==> config.mk <==
export PLATFORM = ihp-sg13g2
export DESIGN_NAME = load_store_unit_flat
export DESIGN_NICKNAME = d
export VERILOG_FILES = /design/src/rtl/load_store_unit_if.sv /design/src/rtl/load_store_unit.sv /design/src/flat_wrapper.sv
export SDC_FILE = /design/constraint.sdc
export NUM_CORES = 1
export LEC_CHECK = 0
export ABC_AREA = 1
export BUFFER_PORTS_ARGS = -buffer_cell sg13g2_buf_2
export CORE_ASPECT_RATIO = 0.7
export CORE_MARGIN = 30
export CORE_UTILIZATION = 55
export CTS_BUF_LIST = sg13g2_buf_8
export CTS_CLUSTER_DIAMETER = 150
export CTS_CLUSTER_SIZE = 4
export DETAILED_ROUTE_END_ITERATION = 10
export HOLD_SLACK_MARGIN = 0.08
export PLACE_DENSITY_LB_ADDON = 0.1
export SYNTH_ARGS = -nofsm -noshare
export SYNTH_HDL_FRONTEND = slang
export SYNTH_SLANG_ARGS = --single-unit
==> constraint.sdc <==
create_clock -name clk -period 2.7 [get_ports clk]
set_input_delay 0.405 -clock clk [delete_from_list [all_inputs] [get_ports clk]]
set_output_delay 0.405 -clock clk [all_outputs]
set_load 0.005 [all_outputs]
==> src/rtl/load_store_unit_if.sv <==
// rtl/load_store_unit_if.sv - request, response and memory bus bundle for the load/store unit
//
// Purpose: groups every handshake and bus signal of the load/store unit so the
// execute stage, writeback and data memory connect through a single port.
//
// Signals:
//   req_valid/req_ready    execute stage presents a memory op / unit accepts it
//   req_is_store           1 = store, 0 = load
//   req_addr[31:0]         byte address
//   req_wdata[31:0]        store data (rs2)
//   req_funct3[2:0]        [1:0] access size, [2] unsigned load
//   req_rd[4:0]            destination register
//   resp_valid/resp_ready  response handshake towards writeback
//   resp_rdata[31:0]       extended load data
//   resp_rd[4:0]           destination register of the response
//   resp_err               misaligned or illegal op, no memory access made
//   mem_req/mem_we         memory request and write enable
//   mem_addr[31:0]         word-aligned memory address
//   mem_wdata[31:0]        lane-replicated store data
//   mem_be[3:0]            byte enables
//   mem_ack/mem_rdata      completion strobe and read word
//
// Modports: slave is the load/store unit, master is its environment.

interface load_store_unit_if;
    logic        req_valid;
    logic        req_ready;
    logic        req_is_store;
    logic [31:0] req_addr;
    logic [31:0] req_wdata;
    logic [2:0]  req_funct3;
    logic [4:0]  req_rd;

    logic        resp_valid;
    logic        resp_ready;
    logic [31:0] resp_rdata;
    logic [4:0]  resp_rd;
    logic        resp_err;

    logic        mem_req;
    logic        mem_we;
    logic [31:0] mem_addr;
    logic [31:0] mem_wdata;
    logic [3:0]  mem_be;
    logic        mem_ack;
    logic [31:0] mem_rdata;

    modport slave (
        input  req_valid, req_is_store, req_addr, req_wdata, req_funct3, req_rd,
        input  resp_ready, mem_ack, mem_rdata,
        output req_ready, resp_valid, resp_rdata, resp_rd, resp_err,
        output mem_req, mem_we, mem_addr, mem_wdata, mem_be
    );

    modport master (
        output req_valid, req_is_store, req_addr, req_wdata, req_funct3, req_rd,
        output resp_ready, mem_ack, mem_rdata,
        input  req_ready, resp_valid, resp_rdata, resp_rd, resp_err,
        input  mem_req, mem_we, mem_addr, mem_wdata, mem_be
    );
endinterface

==> src/rtl/load_store_unit.sv <==
// rtl/load_store_unit.sv - single-outstanding load/store unit with alignment checks
//
// Purpose: accepts one load or store at a time from the execute stage, checks
// size/alignment, performs one word access on the data memory bus, and returns
// the extended load data (or an error) to writeback. Every output is a register.
//
// Ports:
//   clk   clock, all state updates on the rising edge
//   rst   synchronous active-high reset
//   bus   load_store_unit_if.slave: request, response and memory bus signals
//
// State flow: IDLE -> MEM -> RESP -> IDLE for legal ops, IDLE -> RESP -> IDLE
// for illegal or misaligned ops (memory is never touched for those).

module load_store_unit (
    input  logic                  clk,
    input  logic                  rst,
    load_store_unit_if.slave      bus
);

    typedef enum logic [1:0] {
        LS_BYTE = 2'b00,
        LS_HALF = 2'b01,
        LS_WORD = 2'b10
    } load_size_e;

    typedef enum logic [1:0] {
        IDLE = 2'b00,
        MEM  = 2'b01,
        RESP = 2'b10
    } state_e;

    state_e      state;

    // Request fields that are still needed after the memory access
    logic [1:0]  cap_size;
    logic        cap_uns;
    logic [1:0]  cap_off;
    logic [4:0]  cap_rd;
    logic        cap_store;

    logic        req_illegal;
    logic        req_misaligned;
    logic [3:0]  store_be;
    logic [31:0] store_data;
    logic [31:0] rd_lane;
    logic [31:0] load_ext;

    // Decode of the incoming request, used only in the acceptance cycle
    always_comb begin
        req_illegal    = 1'b0;
        req_misaligned = 1'b0;
        store_be       = 4'b1111;
        store_data     = bus.req_wdata;

        if (bus.req_funct3[1:0] == 2'b11)
            req_illegal = 1'b1;
        if (bus.req_is_store && bus.req_funct3[2])
            req_illegal = 1'b1;
        if (!bus.req_is_store && bus.req_funct3 == 3'b110)
            req_illegal = 1'b1;

        case (bus.req_funct3[1:0])
            LS_BYTE: begin
                store_be   = 4'b0001 << bus.req_addr[1:0];
                store_data = {4{bus.req_wdata[7:0]}};
            end
            LS_HALF: begin
                req_misaligned = bus.req_addr[0];
                store_be       = 4'b0011 << bus.req_addr[1:0];
                store_data     = {2{bus.req_wdata[15:0]}};
            end
            LS_WORD: begin
                req_misaligned = (bus.req_addr[1:0] != 2'b00);
            end
            default: begin
                store_be   = 4'b1111;
                store_data = bus.req_wdata;
            end
        endcase
    end

    // Lane select and extension of the returned word; meaningful only while
    // mem_ack is high in MEM, which is the only time it is registered.
    always_comb begin
        rd_lane  = bus.mem_rdata >> {cap_off, 3'b000};
        load_ext = rd_lane;
        case (cap_size)
            LS_BYTE: load_ext = cap_uns ? {24'h0, rd_lane[7:0]}
                                        : {{24{rd_lane[7]}}, rd_lane[7:0]};
            LS_HALF: load_ext = cap_uns ? {16'h0, rd_lane[15:0]}
                                        : {{16{rd_lane[15]}}, rd_lane[15:0]};
            default: load_ext = rd_lane;
        endcase
    end

    always_ff @(posedge clk) begin
        if (rst) begin
            state          <= IDLE;
            cap_size       <= 2'b00;
            cap_uns        <= 1'b0;
            cap_off        <= 2'b00;
            cap_rd         <= 5'd0;
            cap_store      <= 1'b0;
            bus.req_ready  <= 1'b0;
            bus.resp_valid <= 1'b0;
            bus.resp_rdata <= 32'h0;
            bus.resp_rd    <= 5'd0;
            bus.resp_err   <= 1'b0;
            bus.mem_req    <= 1'b0;
            bus.mem_we     <= 1'b0;
            bus.mem_addr   <= 32'h0;
            bus.mem_wdata  <= 32'h0;
            bus.mem_be     <= 4'b0000;
        end else begin
            case (state)
                IDLE: begin
                    // req_ready rises the first cycle out of reset and stays up
                    // until an op is taken.
                    bus.req_ready <= 1'b1;
                    if (bus.req_valid && bus.req_ready) begin
                        bus.req_ready <= 1'b0;
                        cap_size      <= bus.req_funct3[1:0];
                        cap_uns       <= bus.req_funct3[2];
                        cap_off       <= bus.req_addr[1:0];
                        cap_rd        <= bus.req_rd;
                        cap_store     <= bus.req_is_store;
                        if (req_illegal || req_misaligned) begin
                            state          <= RESP;
                            bus.resp_valid <= 1'b1;
                            bus.resp_err   <= 1'b1;
                            bus.resp_rdata <= 32'h0;
                            bus.resp_rd    <= 5'd0;
                        end else begin
                            state         <= MEM;
                            bus.mem_req   <= 1'b1;
                            bus.mem_we    <= bus.req_is_store;
                            bus.mem_addr  <= {bus.req_addr[31:2], 2'b00};
                            // Loads read the full word; the lane is picked on return.
                            bus.mem_be    <= bus.req_is_store ? store_be : 4'b1111;
                            bus.mem_wdata <= bus.req_is_store ? store_data : 32'h0;
                        end
                    end
                end

                MEM: begin
                    // Bus outputs are left untouched until the ack is seen.
                    if (bus.mem_ack) begin
                        state          <= RESP;
                        bus.mem_req    <= 1'b0;
                        bus.mem_we     <= 1'b0;
                        bus.resp_valid <= 1'b1;
                        bus.resp_err   <= 1'b0;
                        if (cap_store) begin
                            bus.resp_rdata <= 32'h0;
                            bus.resp_rd    <= 5'd0;
                        end else begin
                            bus.resp_rdata <= load_ext;
                            bus.resp_rd    <= cap_rd;
                        end
                    end
                end

                RESP: begin
                    // req_ready stays low during the handshake cycle so a new op
                    // can only be taken once back in IDLE.
                    if (bus.resp_ready) begin
                        state          <= IDLE;
                        bus.req_ready  <= 1'b1;
                        bus.resp_valid <= 1'b0;
                        bus.resp_err   <= 1'b0;
                        bus.resp_rdata <= 32'h0;
                        bus.resp_rd    <= 5'd0;
                    end
                end

                default: begin
                    state <= IDLE;
                end
            endcase
        end
    end

endmodule

==> src/flat_wrapper.sv <==
// flat-port wrapper written by rule: the top's interface ports become plain ports
module load_store_unit_flat 
  (clk, rst, bus_req_valid, bus_req_is_store, bus_req_addr, bus_req_wdata, bus_req_funct3, bus_req_rd, bus_resp_ready, bus_mem_ack, bus_mem_rdata, bus_req_ready, bus_resp_valid, bus_resp_rdata, bus_resp_rd, bus_resp_err, bus_mem_req, bus_mem_we, bus_mem_addr, bus_mem_wdata, bus_mem_be);
  load_store_unit_if bus_i ();
  input  logic clk;
  input  logic rst;
  input wire logic [$bits(bus_i.req_valid)-1:0] bus_req_valid;
  input wire logic [$bits(bus_i.req_is_store)-1:0] bus_req_is_store;
  input wire logic [$bits(bus_i.req_addr)-1:0] bus_req_addr;
  input wire logic [$bits(bus_i.req_wdata)-1:0] bus_req_wdata;
  input wire logic [$bits(bus_i.req_funct3)-1:0] bus_req_funct3;
  input wire logic [$bits(bus_i.req_rd)-1:0] bus_req_rd;
  input wire logic [$bits(bus_i.resp_ready)-1:0] bus_resp_ready;
  input wire logic [$bits(bus_i.mem_ack)-1:0] bus_mem_ack;
  input wire logic [$bits(bus_i.mem_rdata)-1:0] bus_mem_rdata;
  output wire logic [$bits(bus_i.req_ready)-1:0] bus_req_ready;
  output wire logic [$bits(bus_i.resp_valid)-1:0] bus_resp_valid;
  output wire logic [$bits(bus_i.resp_rdata)-1:0] bus_resp_rdata;
  output wire logic [$bits(bus_i.resp_rd)-1:0] bus_resp_rd;
  output wire logic [$bits(bus_i.resp_err)-1:0] bus_resp_err;
  output wire logic [$bits(bus_i.mem_req)-1:0] bus_mem_req;
  output wire logic [$bits(bus_i.mem_we)-1:0] bus_mem_we;
  output wire logic [$bits(bus_i.mem_addr)-1:0] bus_mem_addr;
  output wire logic [$bits(bus_i.mem_wdata)-1:0] bus_mem_wdata;
  output wire logic [$bits(bus_i.mem_be)-1:0] bus_mem_be;
  assign bus_i.req_valid = bus_req_valid;
  assign bus_i.req_is_store = bus_req_is_store;
  assign bus_i.req_addr = bus_req_addr;
  assign bus_i.req_wdata = bus_req_wdata;
  assign bus_i.req_funct3 = bus_req_funct3;
  assign bus_i.req_rd = bus_req_rd;
  assign bus_i.resp_ready = bus_resp_ready;
  assign bus_i.mem_ack = bus_mem_ack;
  assign bus_i.mem_rdata = bus_mem_rdata;
  assign bus_req_ready = bus_i.req_ready;
  assign bus_resp_valid = bus_i.resp_valid;
  assign bus_resp_rdata = bus_i.resp_rdata;
  assign bus_resp_rd = bus_i.resp_rd;
  assign bus_resp_err = bus_i.resp_err;
  assign bus_mem_req = bus_i.mem_req;
  assign bus_mem_we = bus_i.mem_we;
  assign bus_mem_addr = bus_i.mem_addr;
  assign bus_mem_wdata = bus_i.mem_wdata;
  assign bus_mem_be = bus_i.mem_be;
  load_store_unit u_core (.clk(clk), .rst(rst), .bus(bus_i));
endmodule
==> results of run 1 <==
[synth_stat cells, types with 7 or more instances]
cell type	instances
a21o_1	9
a21oi_1	137
and2_1	8
buf_1	30
buf_2	11
buf_4	8
buf_8	13
dfrbpq_1	121
inv_1	69
mux2_1	14
nand2_1	151
nand2b_1	7
nand3_1	41
nor2_1	31
nor2b_1	8
nor3_1	10
o21ai_1	93
[path summary, 6_finish.rpt]
kind	startpoint	to	slack [ps]	depth (start not counted)
setup reg to reg	u_core.state[0]$_SDFFE_PP0P_	u_core.bus.mem_addr[12]$_SDFFE_PP0P_	980	9
setup / recovery	u_core.state[0]$_SDFFE_PP0P_	u_core.bus.mem_addr[12]$_SDFFE_PP0P_	980	9
hold / removal	bus_req_addr[26]	u_core.bus.mem_addr[26]$_SDFFE_PP0P_	270	3
hold reg to reg	u_core.bus.mem_wdata[27]$_SDFFE_PP0P_	u_core.bus.mem_wdata[27]$_SDFFE_PP0P_	280	2
[cell type report]
cell class | count | area, um2 | share of cell area
flip-flops and latches | 121 | 5928 | 0.3799
multi-input cells | 524 | 4625 | 0.2964
repair buffers | 295 | 2537 | 0.1626
clock buffers | 49 | 1156 | 0.07408
tie cells | 123 | 892.7 | 0.05722
inverters | 75 | 426.4 | 0.02733
clock inverters | 7 | 38.10 | 0.002442
[sequential cells by signal (all words and copies together), names as in the netlist]
| name | flops |
|---|---|
| u_core.cap_rd | 5 |
| u_core.bus.mem_be | 4 |
| u_core.bus.resp_err | 1 |
| u_core.cap_off | 2 |
| u_core.state | 2 |
| u_core.cap_store | 1 |
| u_core.bus.mem_addr | 30 |
| u_core.cap_uns | 1 |
| u_core.bus.resp_rdata | 32 |
| u_core.bus.resp_valid | 1 |
| u_core.bus.mem_wdata | 32 |
| u_core.cap_size | 2 |
| u_core.bus.resp_rd | 5 |
| u_core.bus.mem_we | 1 |
| u_core.bus.mem_req | 1 |
| u_core.bus.req_ready | 1 |
[cell usage in the layout (no fill, tap or decap), types with 9 or more instances in the layout]
cell and instances:
nor3_1 10, buf_1 77, mux2_1 14, a21o_1 9, buf_2 218, inv_1 76, dfrbpq_1 121, o21ai_1 93
nand2_1 151, buf_8 49, nand3_1 41, a21oi_1 137, tiehi 121, nor2_1 31
[kinds of logic after synthesis]
| group | after synthesis |
|---|---|
| buffers and inverters | 138 |
| muxes | 14 |
| DFF | 121 |
| other | 2 |
| AOI/OAI and AO/OA | 241 |
| and+or+nand+nor | 269 |
[metal layers]
layer | vias to the layer above | share of wire | wire [um]
Metal1 | 3350 | - | -
Metal2 | 2808 | 0.50 | 15600
Metal3 | 77 | 0.48 | 14710
Metal4 | 2 | 0.020 | 608
Metal5 | - | 0.00068 | 21
[power groups by stage]
stage	Combinational (mW)	Sequential, mW	Clock (mW)
after floorplan	0.338	2.57	0
after global placement	0.493	2.58	0
after detailed placement	0.499	2.58	0
after CTS	0.503	2.56	1.96
after global routing	0.571	2.57	2.05
final	0.510	2.56	1.96
[through the flow]
stage | instance area, um2 | util | setup WS, ps | std cells
CTS | 15600 | 0.7403 | 986.2 | 1194
global route | 15600 | 0.7403 | 799.6 | 1194
detailed placement | 14410 | 0.6836 | 847.9 | 1138
floorplan | 12660 | - | 1439 | 906
global placement | 14410 | 0.6836 | 918.3 | 1138
finish | 15600 | 0.7403 | 978.8 | 1194
[worst max-delay path: stages (launching register included)]
cell	delay (ps)
dfrbpq_1	210
nor2_2	130
nor2b_2	220
inv_1	100
nor2_2	220
buf_1	210
buf_1	170
buf_1	180
o21ai_1	90
a21oi_1	60
==> impl_summary.txt, run 1 <==
----------------------------------------------------
[CTS]
  CTS buffer count ... between 40 and 50
  Clock Tree Buf Depth ... 3
  Clock latency on the worst-skew pair ... around 300 ps
  # resized after CTS ... 0
  Number of post-CTS setup repair buffers ... 0
  Clock tree from TritonCTS ... done
  CTS H-tree depth ... 5
  Root buffer cell ... buf_8
  Clock tree sinks ... approximately 120
  Post-CTS Hold Buffers ... 0
  Reg clk slew, reported paths ... ~20 ps

[STA]
  Max-fanout violation count ... 1
  Relative slew margins ... 0.8574
  Pins over their slew limit ... 0
  Maximum operating frequency ... 581.0 MHz
  RSZ-0062 raised after global routing ... false
  Worst Hold Slack ... roughly 270 ps
  Final hold viol count ... 0
  Final worst path period share ... 0.6375
  Setup TNS Final ... 0 ps
  Setup Skew ... about 4.5 ps
  Setup-violating endpoint count in the final report ... 0
  Min Tclk post-route ... about 1700 ps
  Worst Tran Pin Value ... 357.5 ps

[Global routing]
  Metal4 track utilization from global routing ... 0
  Pin count of the biggest net entering global routing ... 17
  Number of antenna violations at the first check in global routing ... 0
  Gr ovfl total ... 0
  Global routing usage summed across all routing layers ... 0.09475
  GRT Metal3 Usage ... 0.1634
  First-pass GRT wire length ... ~46000 um
  Metal2 routing resource usage after global routing ... 0.2211
  Via count of the first global-routing pass ... 6549
  Busiest metal layer after global routing ... Metal2

[Logic synthesis]
  Combinational family with the most area after synthesis ... compound AO/OA/AOI/OAI gates
  Post-synthesis share of cell area spent on and, or, nand and nor gates ... 0.1821
  Yosys warning count ... 1
  Synthesized instance count ... 785
  Number of different library cells in the post-synthesis netlist ... 29
  Average size of a mapped cell ... 15.01 um2
  Xor and xnor fraction of the mapped netlist area ... 0
  Dominant register cell in the synthesized netlist ... dfrbpq_1
  Synth top area cells ... dfrbpq_1 50%, a21oi_1 11%, nand2_1 9.3%, o21ai_1 7.2%, inv_1 3.2%
  Cell area after technology mapping ... around 12000 um2
  Compound-Gate Fraction of Synth Area ... 0.1890
  Cell type with the highest aggregate area in the netlist ... dfrbpq_1
  Share of synthesized area spent on multiplexers ... 0.02157
  Yosys reg bits ... ~120
  Synth top area share ... 0.5032
  Seq/Total Area, Yosys ... 0.5032

[Detailed routing]
  Drt pass-1 iters ... 4
  First DRT Iteration DRCs ... 280
  Final Routed Wirelength ... 30950 um
  DRC violations left ... 0
  Total via count in the routed design ... roughly 6200
  Remaining number of nets flagged by the antenna check after routing ... 0
  Per-cell routed wire length ... about 26 um
  Vias per inst ... 5.224

[Power]
  Total power per unit cell area ... 322.4 nW/um2
  Internal power ... ~4.1 mW
  Combinational share of power ... 0.101
  Portion of total power attributed to the clock network ... 0.389
  Net Sw Frac ... 0.1913
  Worst supply voltage drop on vdd ... between 4 and 5 mV
  Switching power ... ~0.96 mW
  Post-route total power ... 5.030 mW
  Cell leakage power ... 423.8 nW
  Sequential cell fraction of total power ... 0.510

[Final layout]
  Fraction of final layout cells with drive strength greater than 1 ... 0.2387
  Area growth from synthesis to layout ... 32.46%
  # fillers ... about 1100
  Total inserted antenna cells ... 0
  Post-layout nets ... approximately 1300

[Critical path]
  Kind of start point of the critical path ... register
  Category of the critical setup timing path ... register to register
  CP Data Required Time ... about 2900 ps
  Max Fanout on Critical Path ... 8
  Arrival time worst endpoint ... 1900 ps
  Kind of capture point of the worst setup path ... register

[Floorplan]
  Die area ... roughly 43000 um2
  Area of the core region ... roughly 21000 um2
  Starting Density ... 0.5589
  Tapcells inserted ... 0
  Io pins ... 220
  Vertical die dimension ... ~180 um
  Site row count ... 32
  Die width ... approximately 230 um

[Place]
  RePlAce Congestion ... roughly 0.57
  Sum of net half-perimeters after detailed placement ... ~26000 um
  Quantity of I/O buffers inserted on ports ... roughly 220

[Run]
  Number of violations of the max-capacitance limit ... 0

[Status]
  Outcome ... complete, but fails checks
  Violations in the final reports ... fanout limit

[Hold path]
  Class of the tightest hold or removal check ... input pin to register

----------------------------------------------------
(Power assumes the default switching activity.)
==> inputs of run 2 (changes only) <==
--- a/config.mk
+++ b/config.mk
@@ -9,7 +9,7 @@
 export BUFFER_PORTS_ARGS = -buffer_cell sg13g2_buf_2
 export CORE_ASPECT_RATIO = 0.7
 export CORE_MARGIN = 30
-export CORE_UTILIZATION = 55
+export CORE_UTILIZATION = 49
 export CTS_BUF_LIST = sg13g2_buf_8
 export CTS_CLUSTER_DIAMETER = 150
 export CTS_CLUSTER_SIZE = 4
==> constraint.sdc (replaced) <==
create_clock -name clk -period 1.5 [get_ports clk]
set_input_delay 0.225 -clock clk [delete_from_list [all_inputs] [get_ports clk]]
set_output_delay 0.225 -clock clk [all_outputs]
set_load 0.005 [all_outputs]
==> run 2 against run 1 <==
Against the previous run: the run still ends with fanout limit unresolved; final cell count up 2.5%; via count up 2.8%; worst setup slack worse by 840 ps; utilization down 6.3 points; fmax up 26%; first-iteration DRC count up 13%; die area up 8.6%; routed wire length up 2.8%; sequential power up 80%; hold slack worse by 170 ps; global-route usage down 0.63 points; highest routed layer is now Metal4.
==> impl_summary.txt, run 2 (synthesized netlist as in run 1, its figures left out) <==
----------------------------------------------------
[Power]
  Sequential cell fraction of total power ... 0.505
  Cell leakage power ... ~570 nW
  Combinational share of power ... 0.108
  Portion of total power attributed to the clock network ... 0.386
  Worst supply voltage drop on vdd ... between 7 and 8 mV
  Total power per unit cell area ... between 500 and 600 nW/um2
  Internal power ... 7.368 mW
  Net Sw Frac ... 0.1935
  Switching power ... approximately 1.8 mW

[Final layout]
  Core occupancy in the finished layout ... 0.6772
  Most frequent standard cell in the layout excluding fill and tap cells ... buf_2
  Area growth from synthesis to layout ... 36.55%
  Fraction of final layout cells with drive strength greater than 1 ... 0.2484
  Registers with the most flip-flops ... u_core.bus.mem_wdata x32, u_core.bus.resp_rdata x32, u_core.bus.mem_addr x30
  Total inserted antenna cells ... 0
  Post-layout nets ... roughly 1300
  Final cell count without fillers ... ~1200
  Commonest cells after routing, fill and taps aside ... 228 x buf_2, 151 x nand2_1, 137 x a21oi_1, 121 x dfrbpq_1, 121 x tiehi

[Detailed routing]
  Drt pass-1 iters ... 5
  Total via count in the routed design ... roughly 6400
  Remaining number of nets flagged by the antenna check after routing ... 0
  First DRT Iteration DRCs ... 316
  DRC violations left ... 0
  Routed length on Metal2 ... ~16000 um
  Per-cell routed wire length ... 26.00 um
  Vias per inst ... about 5.2
  Uppermost layer routed ... Metal4
  Final Routed Wirelength ... approximately 32000 um
  DR WL Metal3 ... about 15000 um
  Metal4 wirelength from detailed routing ... 625 um

[Floorplan]
  Io pins ... 220
  Die area ... between 40000 and 50000 um2
  Starting Density ... 0.4960
  Area of the core region ... about 24000 um2
  Site row count ... 34
  Vertical die dimension ... between 150 and 200 um
  Die width ... around 250 um
  Tapcells inserted ... 0

[Place]
  Sum of net half-perimeters after detailed placement ... around 26000 um
  Number of cells after detailed placement ... roughly 1200
  Quantity of I/O buffers inserted on ports ... 217
  RePlAce Congestion ... between 0.5 and 0.6

[STA]
  Final worst path period share ... 0.9082
  Relative slew margins ... 0.8622
  Pins over their slew limit ... 0
  Setup-violating endpoint count in the final report ... 0
  Max-fanout violation count ... 1
  Setup Skew ... approximately 3.6 ps
  Maximum operating frequency ... roughly 730 MHz
  Final hold viol count ... 0
  Min Tclk post-route ... ~1400 ps
  Worst Tran Pin Value ... about 350 ps
  RSZ-0062 raised after global routing ... false
  Setup TNS Final ... 0 ps

[Global routing]
  Via count of the first global-routing pass ... between 6000 and 7000
  Pin count of the biggest net entering global routing ... 17
  Number of antenna violations at the first check in global routing ... 0
  Global routing usage summed across all routing layers ... 0.08850
  Gr ovfl total ... 0
  First-pass GRT wire length ... around 47000 um

[Status]
  Violations in the final reports ... fanout limit
  Outcome ... complete, but fails checks

[Hold path]
  Worst Hold Launch ... bus_req_addr[6]
  Class of the tightest hold or removal check ... input pin to register

[Critical path]
  Crit path from ... u_core.state[1]$_SDFFE_PP0P_
  Max Fanout on Critical Path ... 8
  Category of the critical setup timing path ... register to register
  Kind of capture point of the worst setup path ... register
  Reg-to-Reg Start ... u_core.state[1]$_SDFFE_PP0P_
  Kind of start point of the critical path ... register
  CP Data Required Time ... between 1500 and 2000 ps
  Arrival time worst endpoint ... 1530 ps

[CTS]
  Clock latency on the worst-skew pair ... roughly 290 ps
  Clock Tree Buf Depth ... 3
  Clock tree from TritonCTS ... done
  CTS H-tree depth ... 5
  CTS buffer count ... 49
  Clock tree sinks ... 121
  Reg clk slew, reported paths ... roughly 30 ps
  Root buffer cell ... buf_8

[Run]
  Number of violations of the max-capacitance limit ... 0

----------------------------------------------------
run 2: changes by cell type in the layout (fill, tap and decap cells not counted), sizes merged:
cell / change
buf: +16
dlygate4sd3: +14
run 2: power by group through the flow:
stage | clock, mW | sequential, mW | combinational [mW]
5_1_grt | 3.72 | 4.62 | 1.10
6_report | 3.53 | 4.61 | 0.991
3_5_place_dp | 0 | 4.65 | 0.949
2_1_floorplan | 0 | 4.63 | 0.609
3_3_place_gp | 0 | 4.64 | 0.945
4_1_cts | 3.56 | 4.61 | 0.977
run 2: worst paths after layout:
check,to,depth (start not counted),slack [ps]
worst max-delay path,u_core.bus.mem_addr[3]$_SDFFE_PP0P_,8,140
worst min-delay path,u_core.bus.mem_addr[6]$_SDFFE_PP0P_,3,100
worst max register to register,u_core.bus.mem_addr[3]$_SDFFE_PP0P_,8,140
worst min register to register,u_core.bus.mem_wdata[11]$_SDFFE_PP0P_,2,280
run 2: stage by stage:
stage	total power, mW	cell area (um2)	hold slack (ps)	setup slack, ps
CTS	9.150	16070	80.09	134.9
global placement	5.589	14660	277.0	152.1
floorplan	5.242	12660	269.7	419.3
finish	9.137	16080	96.92	137.7
global route	9.443	16080	81.40	16.17
detailed placement	5.596	14660	279.1	65.80
run 2: worst max-delay path, cell delays in order (launching register included):
cell and delay (ps):
dfrbpq_1 210, nor2_2 130, nor2b_2 140, inv_1 70
nor2_2 210, buf_8 150, buf_1 160, o21ai_1 110
a21oi_1 70
run 2: cell type report:
class / instances / area (um2)
timing repair buffer: 325 / 3019
tie: 123 / 892.7
inverter: 75 / 426.4
multi-input combinational: 524 / 4625
sequential: 121 / 5928
clock buffer: 49 / 1156
fill: 1244 / 7666
clock inverter: 7 / 38.10
run 2: timing repair:
action	in CTS	in global routing
hold buffers	13	1
endpoints found under the hold margin	13	1
endpoints found under the setup margin	0	0
resized for setup	0	0
setup buffers	0	0
run 2: per-layer routing:
layer / vias to the layer above / GRT usage
Metal1: 3425 / -
Metal2: 2871 / 0.2101
Metal3: 115 / 0.1500
Metal4: 0 / 0.0002793
Metal5: - / 0
